$ cat config.mk
export PLATFORM = asap7
export DESIGN_NAME = shift_deserializer
export DESIGN_NICKNAME = d
export VERILOG_FILES = /design/src/rtl/shift_pkg.sv /design/src/rtl/shift_bit_counter.sv /design/src/rtl/shift_deserializer.sv
export SDC_FILE = /design/constraint.sdc
export NUM_CORES = 1
export LEC_CHECK = 0
export BUFFER_PORTS_ARGS = -buffer_cell BUFx2_ASAP7_75t_R
export CAP_MARGIN = 20
export CORE_MARGIN = 1
export CORE_UTILIZATION = 35
export CORNER = BC
export DETAILED_ROUTE_END_ITERATION = 8
export PLACE_DENSITY_LB_ADDON = 0.3
export SLEW_MARGIN = 0
export SYNTH_ARGS = -nofsm -noshare
export SYNTH_HDL_FRONTEND = slang
export SYNTH_SLANG_ARGS = --single-unit
$ cat constraint.sdc
# times in ps, capacitances in fF
create_clock -name clk -period 170 [get_ports clk]
set_clock_uncertainty 5 [all_clocks]
set_input_delay 17 -clock clk [delete_from_list [all_inputs] [get_ports clk]]
set_output_delay 17 -clock clk [all_outputs]
set_load 2 [all_outputs]
$ cat src/rtl/shift_pkg.sv
// Shared definitions for the shift-register datapath: direction encodings
// and the state enums used by the serial receiver.
package shift_pkg;

    localparam logic DIR_MSB_FIRST = 1'b0;
    localparam logic DIR_LSB_FIRST = 1'b1;

    typedef enum logic {
        ST_IDLE,
        ST_SHIFT
    } asm_state_t;

    typedef enum logic {
        BUF_EMPTY,
        BUF_FULL
    } buf_state_t;

endpackage

$ cat src/rtl/shift_bit_counter.sv
// Modulo-WIDTH bit counter. The wrap strobe flags the increment that
// returns the count to zero, i.e. the bit that completes a word.
module shift_bit_counter #(
    parameter int WIDTH = 8
) (
    input  logic                     clk,
    input  logic                     rst,
    input  logic                     inc,
    input  logic                     clr,
    output logic [$clog2(WIDTH)-1:0] cnt,
    output logic                     wrap
);

    localparam int CW = $clog2(WIDTH);

    assign wrap = inc && (cnt == CW'(WIDTH - 1));

    always_ff @(posedge clk or posedge rst) begin
        if (rst) begin
            cnt <= '0;
        end else if (clr) begin
            cnt <= '0;
        end else if (inc) begin
            cnt <= wrap ? '0 : cnt + CW'(1);
        end
    end

endmodule

$ cat src/rtl/shift_deserializer.sv
// Serial-in, parallel-out receiver: assembles WIDTH-bit words MSB- or
// LSB-first into a one-entry valid/ready buffer with a sticky overrun flag.
module shift_deserializer
    import shift_pkg::*;
#(
    parameter int WIDTH = 8
) (
    input  logic                     clk,
    input  logic                     rst,
    input  logic                     s_bit,
    input  logic                     s_valid,
    input  logic                     lsb_first,
    input  logic                     clear,
    output logic [WIDTH-1:0]         q,
    output logic                     q_valid,
    input  logic                     q_ready,
    output logic                     busy,
    output logic [$clog2(WIDTH)-1:0] bit_cnt,
    output logic                     overrun
);

    logic [WIDTH-1:0] sr;
    logic [WIDTH-1:0] shifted;
    asm_state_t       st;
    buf_state_t       buf_st;
    logic             dir;
    logic             dir_eff;
    logic             accept;
    logic             wrap;
    logic             done;
    logic             handshake;

    // The first bit of a word uses the live direction input; later bits use the latch.
    assign accept    = s_valid && !clear;
    assign dir_eff   = (st == ST_IDLE) ? lsb_first : dir;
    assign shifted   = (dir_eff == DIR_LSB_FIRST) ? {s_bit, sr[WIDTH-1:1]}
                                                  : {sr[WIDTH-2:0], s_bit};
    assign done      = accept && wrap;
    assign handshake = (buf_st == BUF_FULL) && q_ready;

    shift_bit_counter #(
        .WIDTH(WIDTH)
    ) u_bit_counter (
        .clk  (clk),
        .rst  (rst),
        .inc  (accept),
        .clr  (clear),
        .cnt  (bit_cnt),
        .wrap (wrap)
    );

    always_ff @(posedge clk or posedge rst) begin
        if (rst) begin
            st  <= ST_IDLE;
            dir <= DIR_MSB_FIRST;
            sr  <= '0;
        end else if (clear) begin
            st <= ST_IDLE;
            sr <= '0;
        end else if (s_valid) begin
            sr <= shifted;
            case (st)
                ST_IDLE: begin
                    dir <= lsb_first;
                    st  <= ST_SHIFT;
                end
                ST_SHIFT: begin
                    if (wrap) begin
                        st <= ST_IDLE;
                    end
                end
                default: st <= ST_IDLE;
            endcase
        end
    end

    // A completing word may replace a buffered one only if that one drains on the same edge.
    always_ff @(posedge clk or posedge rst) begin
        if (rst) begin
            buf_st  <= BUF_EMPTY;
            q       <= '0;
            overrun <= 1'b0;
        end else begin
            if (done) begin
                if (buf_st == BUF_EMPTY || q_ready) begin
                    q      <= shifted;
                    buf_st <= BUF_FULL;
                end else begin
                    overrun <= 1'b1;
                end
            end else if (handshake) begin
                buf_st <= BUF_EMPTY;
            end
            if (clear) begin
                overrun <= 1'b0;
            end
        end
    end

    assign q_valid = (buf_st == BUF_FULL);
    assign busy    = (st == ST_SHIFT);

endmodule

* After elaboration in Yosys (flattened, before gate mapping) *
Index checks and enable logic that the tools add are counted.

operators by class
  add/subtract/negate cells = 1
  eq/ne operators = 3
  muxes and demuxes = 17
  bitwise operators = 3
  reduce and logical (&&, ||, !) cells = 14

operators with widths
  kind                                                                     number
  8-bit 2-to-1 mux                                                         3
  1-bit 2-to-1 mux                                                         10
  3-bit 2-to-1 mux                                                         3
  2-bit AND reduction                                                      4
  2-bit nonzero test                                                       4
  1-bit logical AND                                                        4
  3-bit by 1-bit adder with 3-bit output, second input constant            1
  3-bit equality test, second input constant                               1
  1-bit NOT                                                                3
  2-bit by 1-bit inequality test with 1-bit output, second input constant  1
  2-bit inequality test, second input constant                             1
  1-bit one-hot mux with 2 select lines                                    1
  1-bit logical NOT                                                        1
  1-bit logical OR                                                         1

storage, ports and cells
  register bits after elaboration = 23
  output and inout port bits = 14
  logic and storage cells = 45

* Longest topological paths before layout *
Gate-level depths: netlist of run 1.

  depth after elaboration = 7
  depth in mapped cells = 5
  gate-level depth less buffers = 4

* By module *
A second synthesis of run 1 with hierarchy kept.

second synthesis, totals
  cell total of the unflattened synthesis = 122
  area, all modules = 17.715 µm²

modules (own cells, without submodules)
  module              instances  cells each  area each (µm²)
  shift_deserializer  1          103         15.192
  shift_bit_counter   1          19          2.522

* Worst setup path after synthesis of run 1 *
Ideal clock, no wire load.

  path type = register -> register
  start point = reg st (netlist: busy)
  end point = reg sr[5]
  setup time = 15.4 ps
  arrival time = 137.3 ps
  data required time = 149.6 ps
  setup slack = 12.2 ps
  stages on the path, launching flop included = 6
  buffers on the path = 1
  clock period less this slack = 157.8 ps
  cell sequence = DFFASRHQNx1 > OR2x2 > BUFx2 > NAND2x1 > AO21x1 > OAI21x1

between the ends
  word-level cells in the longest chain between the ends = 4

ends and longest elaborated chain
  item                    RTL line                  RTL
  from (decl)             shift_deserializer.sv:24  asm_state_t st;
  from (signal assigned)  shift_deserializer.sv:54  st <= ST_IDLE;
  from (signal assigned)  shift_deserializer.sv:58  st <= ST_IDLE;
  from (signal assigned)  shift_deserializer.sv:65  st <= ST_SHIFT;
  1-bit 2-to-1 mux        n/a
  8-bit 2-to-1 mux        shift_deserializer.sv:36  assign shifted = (dir_eff == DIR_LSB_FIRST) ? {s_bit, sr[WIDTH-1:1]}
  8-bit 2-to-1 mux        shift_deserializer.sv:60  end else if (s_valid) begin
  8-bit 2-to-1 mux        shift_deserializer.sv:57  end else if (clear) begin
  to (signal assigned)    shift_deserializer.sv:61  sr <= shifted;
  to (decl)               shift_deserializer.sv:22  logic [WIDTH-1:0] sr;

No other way between the ends. The select of a mux whose other input is x is not followed.
A chain may end at the register's enable or synchronous reset.

* Final worst setup path of run 1 *
  start point = reg st (netlist: busy)
  end point = reg q[0]

between the ends
  word-level cells in the longest chain between the ends = 2

ends and longest elaborated chain
  item                  RTL line                  RTL
  1-bit 2-to-1 mux      n/a
  8-bit 2-to-1 mux      shift_deserializer.sv:36
  to (signal assigned)  shift_deserializer.sv:86  q <= shifted;
  to (decl)             shift_deserializer.sv:14  output logic [WIDTH-1:0] q,

No other way between the ends.

==> impl_metrics.json, run 1 <==
{
  "status": "finished, final reports clean",
  "drive_gt1_share_pct": 32.7,
  "hold_ws_ps": 5.46,
  "hold_path_class": "input pin to flop",
  "synthFlopType": "DFFASRHQNx1",
  "yosysTopAreaCellShare_pct": 52.1,
  "cp_slowest_cell": "DFFASRHQNx1",
  "pre_cts_ws_ps": -2.09,
  "leakage_nw": 11.4,
  "synth_warnings": 1,
  "io-pin-count": 21,
  "htree_levels": 1,
  "syn_inst": 115,
  "die_area_um2": 79.5,
  "final_cell_mix": "26 x BUFx2, 23 x DFFASRHQNx1, 23 x TIEHIx1",
  "crit_chain": "NAND2x1, BUFx3, AND3x1, AO21x1, AOI21x1",
  "ys_seq_area_share_pct": 52.1,
  "start_kind": "flop",
  "clk_pin_slew_ps": 28,
  "finalSetupViolCount": 0,
  "cap_violations": 0,
  "die_w_um": 8.92,
  "relSlewSlack_pct": 57.4,
  "path_max_fanout": 6,
  "track_usage_pct": 5.24,
  "worst_slack_ps": 8.37,
  "clk_path_buf_depth": 2,
  "maxSlewViolCount": 0,
  "insertion_delay_ps": 36,
  "power_density_mw_per_mm2": 17600,
  "drc": 0,
  "grt_pass1_wl_um": 535,
  "grt_max_degree": 24,
  "period_share_pct": 95.1,
  "rsz0062_at_grt": "no",
  "drt-vias-per-instance": 5.51,
  "worstMarginPinSlew_ps": 136,
  "yosysTopAreaCell": "DFFASRHQNx1",
  "cp-end-kind": "flop",
  "core_area_um2": 46.3,
  "worstRegToRegCells": 5,
  "first_global_vias": 1161,
  "switchingPower_mw": 0.120,
  "numCtsBuffers": 3,
  "fin_util_pct": 47.1,
  "drt_first_pass_iters": 2,
  "num-fill-cells": 249,
  "power_mw": 0.383,
  "worstPathRequired_ps": 198,
  "rows": 25,
  "crit_type": "flop to flop",
  "drt_iter0_drc": 20,
  "fp.dieH_um": 8.92,
  "area_growth_pct": 30.3,
  "pwr-share-seq_pct": 43.9,
  "hold_violations": 0,
  "min_path_cells": 4,
  "final_common_cell": "BUFx2",
  "floorplan.initialDensity_pct": 36.2,
  "power.internal_mw": 0.263,
  "syn-cell-area_um2": 16.7,
  "slowest_delay_ps": 54,
  "synth.lib_cells_used.distinct": 20,
  "cts_root_buffer": "BUFx2",
  "avgSynthCellArea_um2": 0.146,
  "yosys-top-cells-area": "DFFASRHQNx1 52%, AOI21x1 7.0%, OA21x2 6.1%",
  "cts_setup_buffers": 0,
  "dp_hpwl_um": 240,
  "port_buffers": 20,
  "vias": 1201,
  "wl_per_cell_um": 1.39,
  "wl_um": 304,
  "period_needed_ps": 162,
  "ys_seq_elements": 23,
  "gp_congestion": 0.478,
  "arrival_ps": 189,
  "clkPwrFrac_pct": 33.0,
  "cts_sinks": 23,
  "ir_worst_vdd_uv": 3350,
  "gr-total-overflow": 0,
  "switching_share_pct": 31.3,
  "cts_tree": "built",
  "diodes": 0,
  "timing.fmax_ghz": 6.19,
  "async_reset_ff_share_pct": 100,
  "nets": 176,
  "ant_nets": 0,
  "p_comb_share_pct": 23.1
}
[logic make-up after synthesis]
| group | synth area share, % |
|---|---|
| AOI/OAI and AO/OA | 24.6 |
| and+or+nand+nor | 14.3 |
| DFF | 52.1 |
| buffers and inverters | 6.88 |
| xor gates and xnor gates | 1.92 |
| other | 0.261 |
[power groups by stage]
stage	clock [mW]	sequential (mW)	combinational (mW)
final	0.126	0.168	0.0884
after global routing	0.135	0.169	0.0929
after CTS	0.128	0.168	0.0877
after detailed placement	0	0.173	0.0863
after global placement	0	0.173	0.0857
after floorplan	0	0.172	0.0682
[area by class of cell]
cell class              instances  area (um2)  area share (%)
multi-input cells              68        6.95            31.9
inverters                      19       0.846            3.88
clock buffers                   4       0.452            2.07
flip-flops and latches         23        8.72            40.0
tie cells                      23        1.01            4.61
well taps                      50        1.46            6.68
repair buffers                 31        2.38            10.9
[path summary, 6_finish.rpt]
kind                            startpoint  endpoint  slack, ps
worst max-delay path                  busy      q[0]          8
worst min-delay path                 clear   overrun          5
worst max register to register        busy      q[0]          8
worst min register to register     overrun   overrun         34
max in group asynchronous              rst      busy        132
min in group asynchronous              rst   overrun          6
[cell usage after synthesis, types with 2 or more instances]
library cell / number
OA21x2: 10
BUFx2: 3
DFFASRHQNx1: 23
NAND2x1: 5
AND3x1: 8
AOI21x1: 10
AND2x2: 2
OR3x1: 8
XNOR2x2: 2
NOR2x1: 2
AO21x1: 11
OAI21x1: 6
INVx1: 18
[metal layers]
layer	track usage, %	vias up	share of wire, %	wire (um)
M1	-	463	-	-
M2	12.4	665	42	129
M3	9.74	62	45	137
M4	1.94	11	9.2	28
M5	1.59	0	2.6	8
M6	0	0	0	0
M7	0	-	0	0
[what timing repair did]
action                     4_1_cts  5_1_grt
gates resized for setup          1        2
hold buffers                     3        0
setup endpoints to repair        8       16
cloned                           0        0
hold endpoints to repair         3        0
[metrics by stage]
step | cells | setup TNS [ps] | cell area [um2]
floorplan | 137 | 0 | 17.7
global placement | 211 | 0 | 21.0
detailed placement | 211 | -8.43 | 21.0
CTS | 218 | 0 | 21.7
global route | 218 | 0 | 21.8
finish | 218 | 0 | 21.8
[critical path: cells and delay by family, from the launching register on]
kind / cells / cell delay, ps
DFF: 1 / 54
and+or+nand+nor: 2 / 49
AOI/OAI and AO/OA: 2 / 27
buffers and inverters: 1 / 22
[sequential cells by signal (all words and copies together), names as in the netlist]
signal             count
busy                   1
q_valid                1
sr                     8
overrun                1
u_bit_counter.cnt      3
q                      8
dir                    1
Power figures use the tool's default switching activity.
==> run 2: changes to the inputs <==
--- a/config.mk
+++ b/config.mk
@@ -10,6 +10,7 @@
 export CORE_MARGIN = 1
 export CORE_UTILIZATION = 35
 export CORNER = BC
+export CTS_BUF_LIST = BUFx16f_ASAP7_75t_R
 export DETAILED_ROUTE_END_ITERATION = 8
 export PLACE_DENSITY_LB_ADDON = 0.3
 export SLEW_MARGIN = 0
==> run 2 against run 1 <==
  * Via count is 2.8% lower
  * Clock power increased by 90%
  * Critical path type unchanged
  * Sequential cell count stayed put
  * Utilization grew 0.88 points
  * Die area stayed put
  * Largest cell class unchanged
  * Design area increased by 1.9%
  * Global-route usage rose by 0.16 points
==> impl_metrics.json, run 2 (same netlist as run 1, synthesis figures left out) <==
{
  "rsz0062_at_grt": "no",
  "path_max_fanout": 10,
  "leakage_nw": 12.0,
  "dp_hpwl_um": 240,
  "cts_tree": "built",
  "cap_violations": 0,
  "grt_max_degree": 24,
  "relSlewSlack_pct": 57.2,
  "die_area_um2": 79.5,
  "clk_pin_slew_ps": 8,
  "crit_path_start": "u_bit_counter.cnt[1]",
  "start_kind": "flop",
  "rows": 25,
  "insertion_delay_ps": 29,
  "cts_sinks": 23,
  "regToRegEndpoint": "q[4]",
  "period_share_pct": 95.5,
  "reg_top3": "q (8), sr (8), u_bit_counter.cnt (3)",
  "nets": 174,
  "hold_violations": 0,
  "final_cell_count_no_fill": 216,
  "drt_first_pass_iters": 2,
  "wl_per_cell_um": 1.41,
  "final_cell_mix": "23 x DFFASRHQNx1, 23 x TIEHIx1, 21 x BUFx2",
  "drive_gt1_share_pct": 31.3,
  "maxSlewViolCount": 0,
  "pre_cts_ws_ps": -2.09,
  "period_needed_ps": 162,
  "drt_iter0_drc": 29,
  "drc": 0,
  "status": "finished, final reports clean",
  "worstPathRequired_ps": 179,
  "diodes": 0,
  "io-pin-count": 21,
  "place_inst": 211,
  "worst_slack_ps": 7.61,
  "worstMarginPinSlew_ps": 137,
  "vias": 1167,
  "drt-vias-per-instance": 5.40,
  "numCtsBuffers": 3,
  "cts_root_buffer": "BUFx16f",
  "power_density_mw_per_mm2": 22400,
  "reg2reg_setup_slack_ps": 8,
  "track_usage_pct": 5.40,
  "hold_path_class": "input pin to flop",
  "r2r-start": "u_bit_counter.cnt[1]",
  "crit_type": "flop to flop",
  "floorplan.initialDensity_pct": 36.2,
  "gr-total-overflow": 0,
  "core_area_um2": 46.3,
  "fp.dieH_um": 8.92,
  "area_growth_pct": 32.8,
  "worstRegToRegCells": 3,
  "first_global_vias": 1164,
  "cp-end-kind": "flop",
  "htree_levels": 1,
  "ant_nets": 0,
  "tns_ps": 0,
  "grt_pass1_wl_um": 539,
  "wl_um": 304,
  "clk_path_buf_depth": 2,
  "finalSetupViolCount": 0,
  "die_w_um": 8.92,
  "gp_congestion": 0.478,
  "timing.fmax_ghz": 6.16,
  "port_buffers": 20,
  "cp-endpoint": "q[4]",
  "arrival_ps": 171,
  "ir_worst_vdd_uv": 5610
}
## run 2: changes by cell type in the layout (fill, tap and decap cells not counted), sizes merged
cell  delta
INV      +1
BUF      -3
## run 2: layout make-up
cell class              instances  area (um2)
fillers                       249        24.1
flip-flops and latches         23        8.72
multi-input cells              68        6.94
repair buffers                 29        2.23
well taps                      50        1.46
tie cells                      23        1.01
clock buffers                   3       0.962
inverters                      19       0.846
clock inverters                 1      0.0583
## run 2: worst min path at each step
stage,start,to,slack [ps],depth (start not counted)
3_5_place_dp,clear,overrun,23,2
4_1_cts,clear,overrun,4,3
6_report,clear,overrun,5,3
3_3_place_gp,clear,overrun,23,2
5_1_grt,clear,overrun,4,3
2_1_floorplan,s_valid,sr[0],24,3
## run 2: where the power goes
part,switching [mW],internal [mW]
registers,0.00791,0.163
clock network,0.0764,0.163
logic,0.0493,0.0381
total,0.134,0.364
## run 2: metal layers
metal | vias to the layer above | GRT usage (%) | wire length, um
M6 | 0 | 0 | 0
M5 | 0 | 1.92 | 9
M2 | 646 | 12.3 | 130
M3 | 52 | 9.78 | 137
M4 | 10 | 2.57 | 26
M7 | - | 0 | 0
M1 | 459 | - | -
## run 2: per-stage QoR
stage | power, mW | hold slack, ps | util [%] | cell area [um2]
floorplan | 0.240 | 24.0 | - | 17.7
global placement | 0.258 | 23.4 | 45.4 | 21.0
detailed placement | 0.259 | 23.3 | 45.4 | 21.0
CTS | 0.499 | 3.81 | 47.9 | 22.2
global route | 0.513 | 3.87 | 48.0 | 22.2
finish | 0.497 | 4.81 | 48.0 | 22.2
## run 2: repair_timing
item / CTS / global route
pin swaps: 0 / 0
gates resized for setup: 1 / 1
endpoints found under the hold margin: 1 / 0
hold buffers: 1 / 0
setup buffers: 0 / 0
endpoints found under the setup margin: 5 / 7
## run 2: worst max-delay path: stages (launching register included)
cell and delay (ps):
DFFASRHQNx1 45, OR5x1 57, OA21x2 29, AOI21x1 9
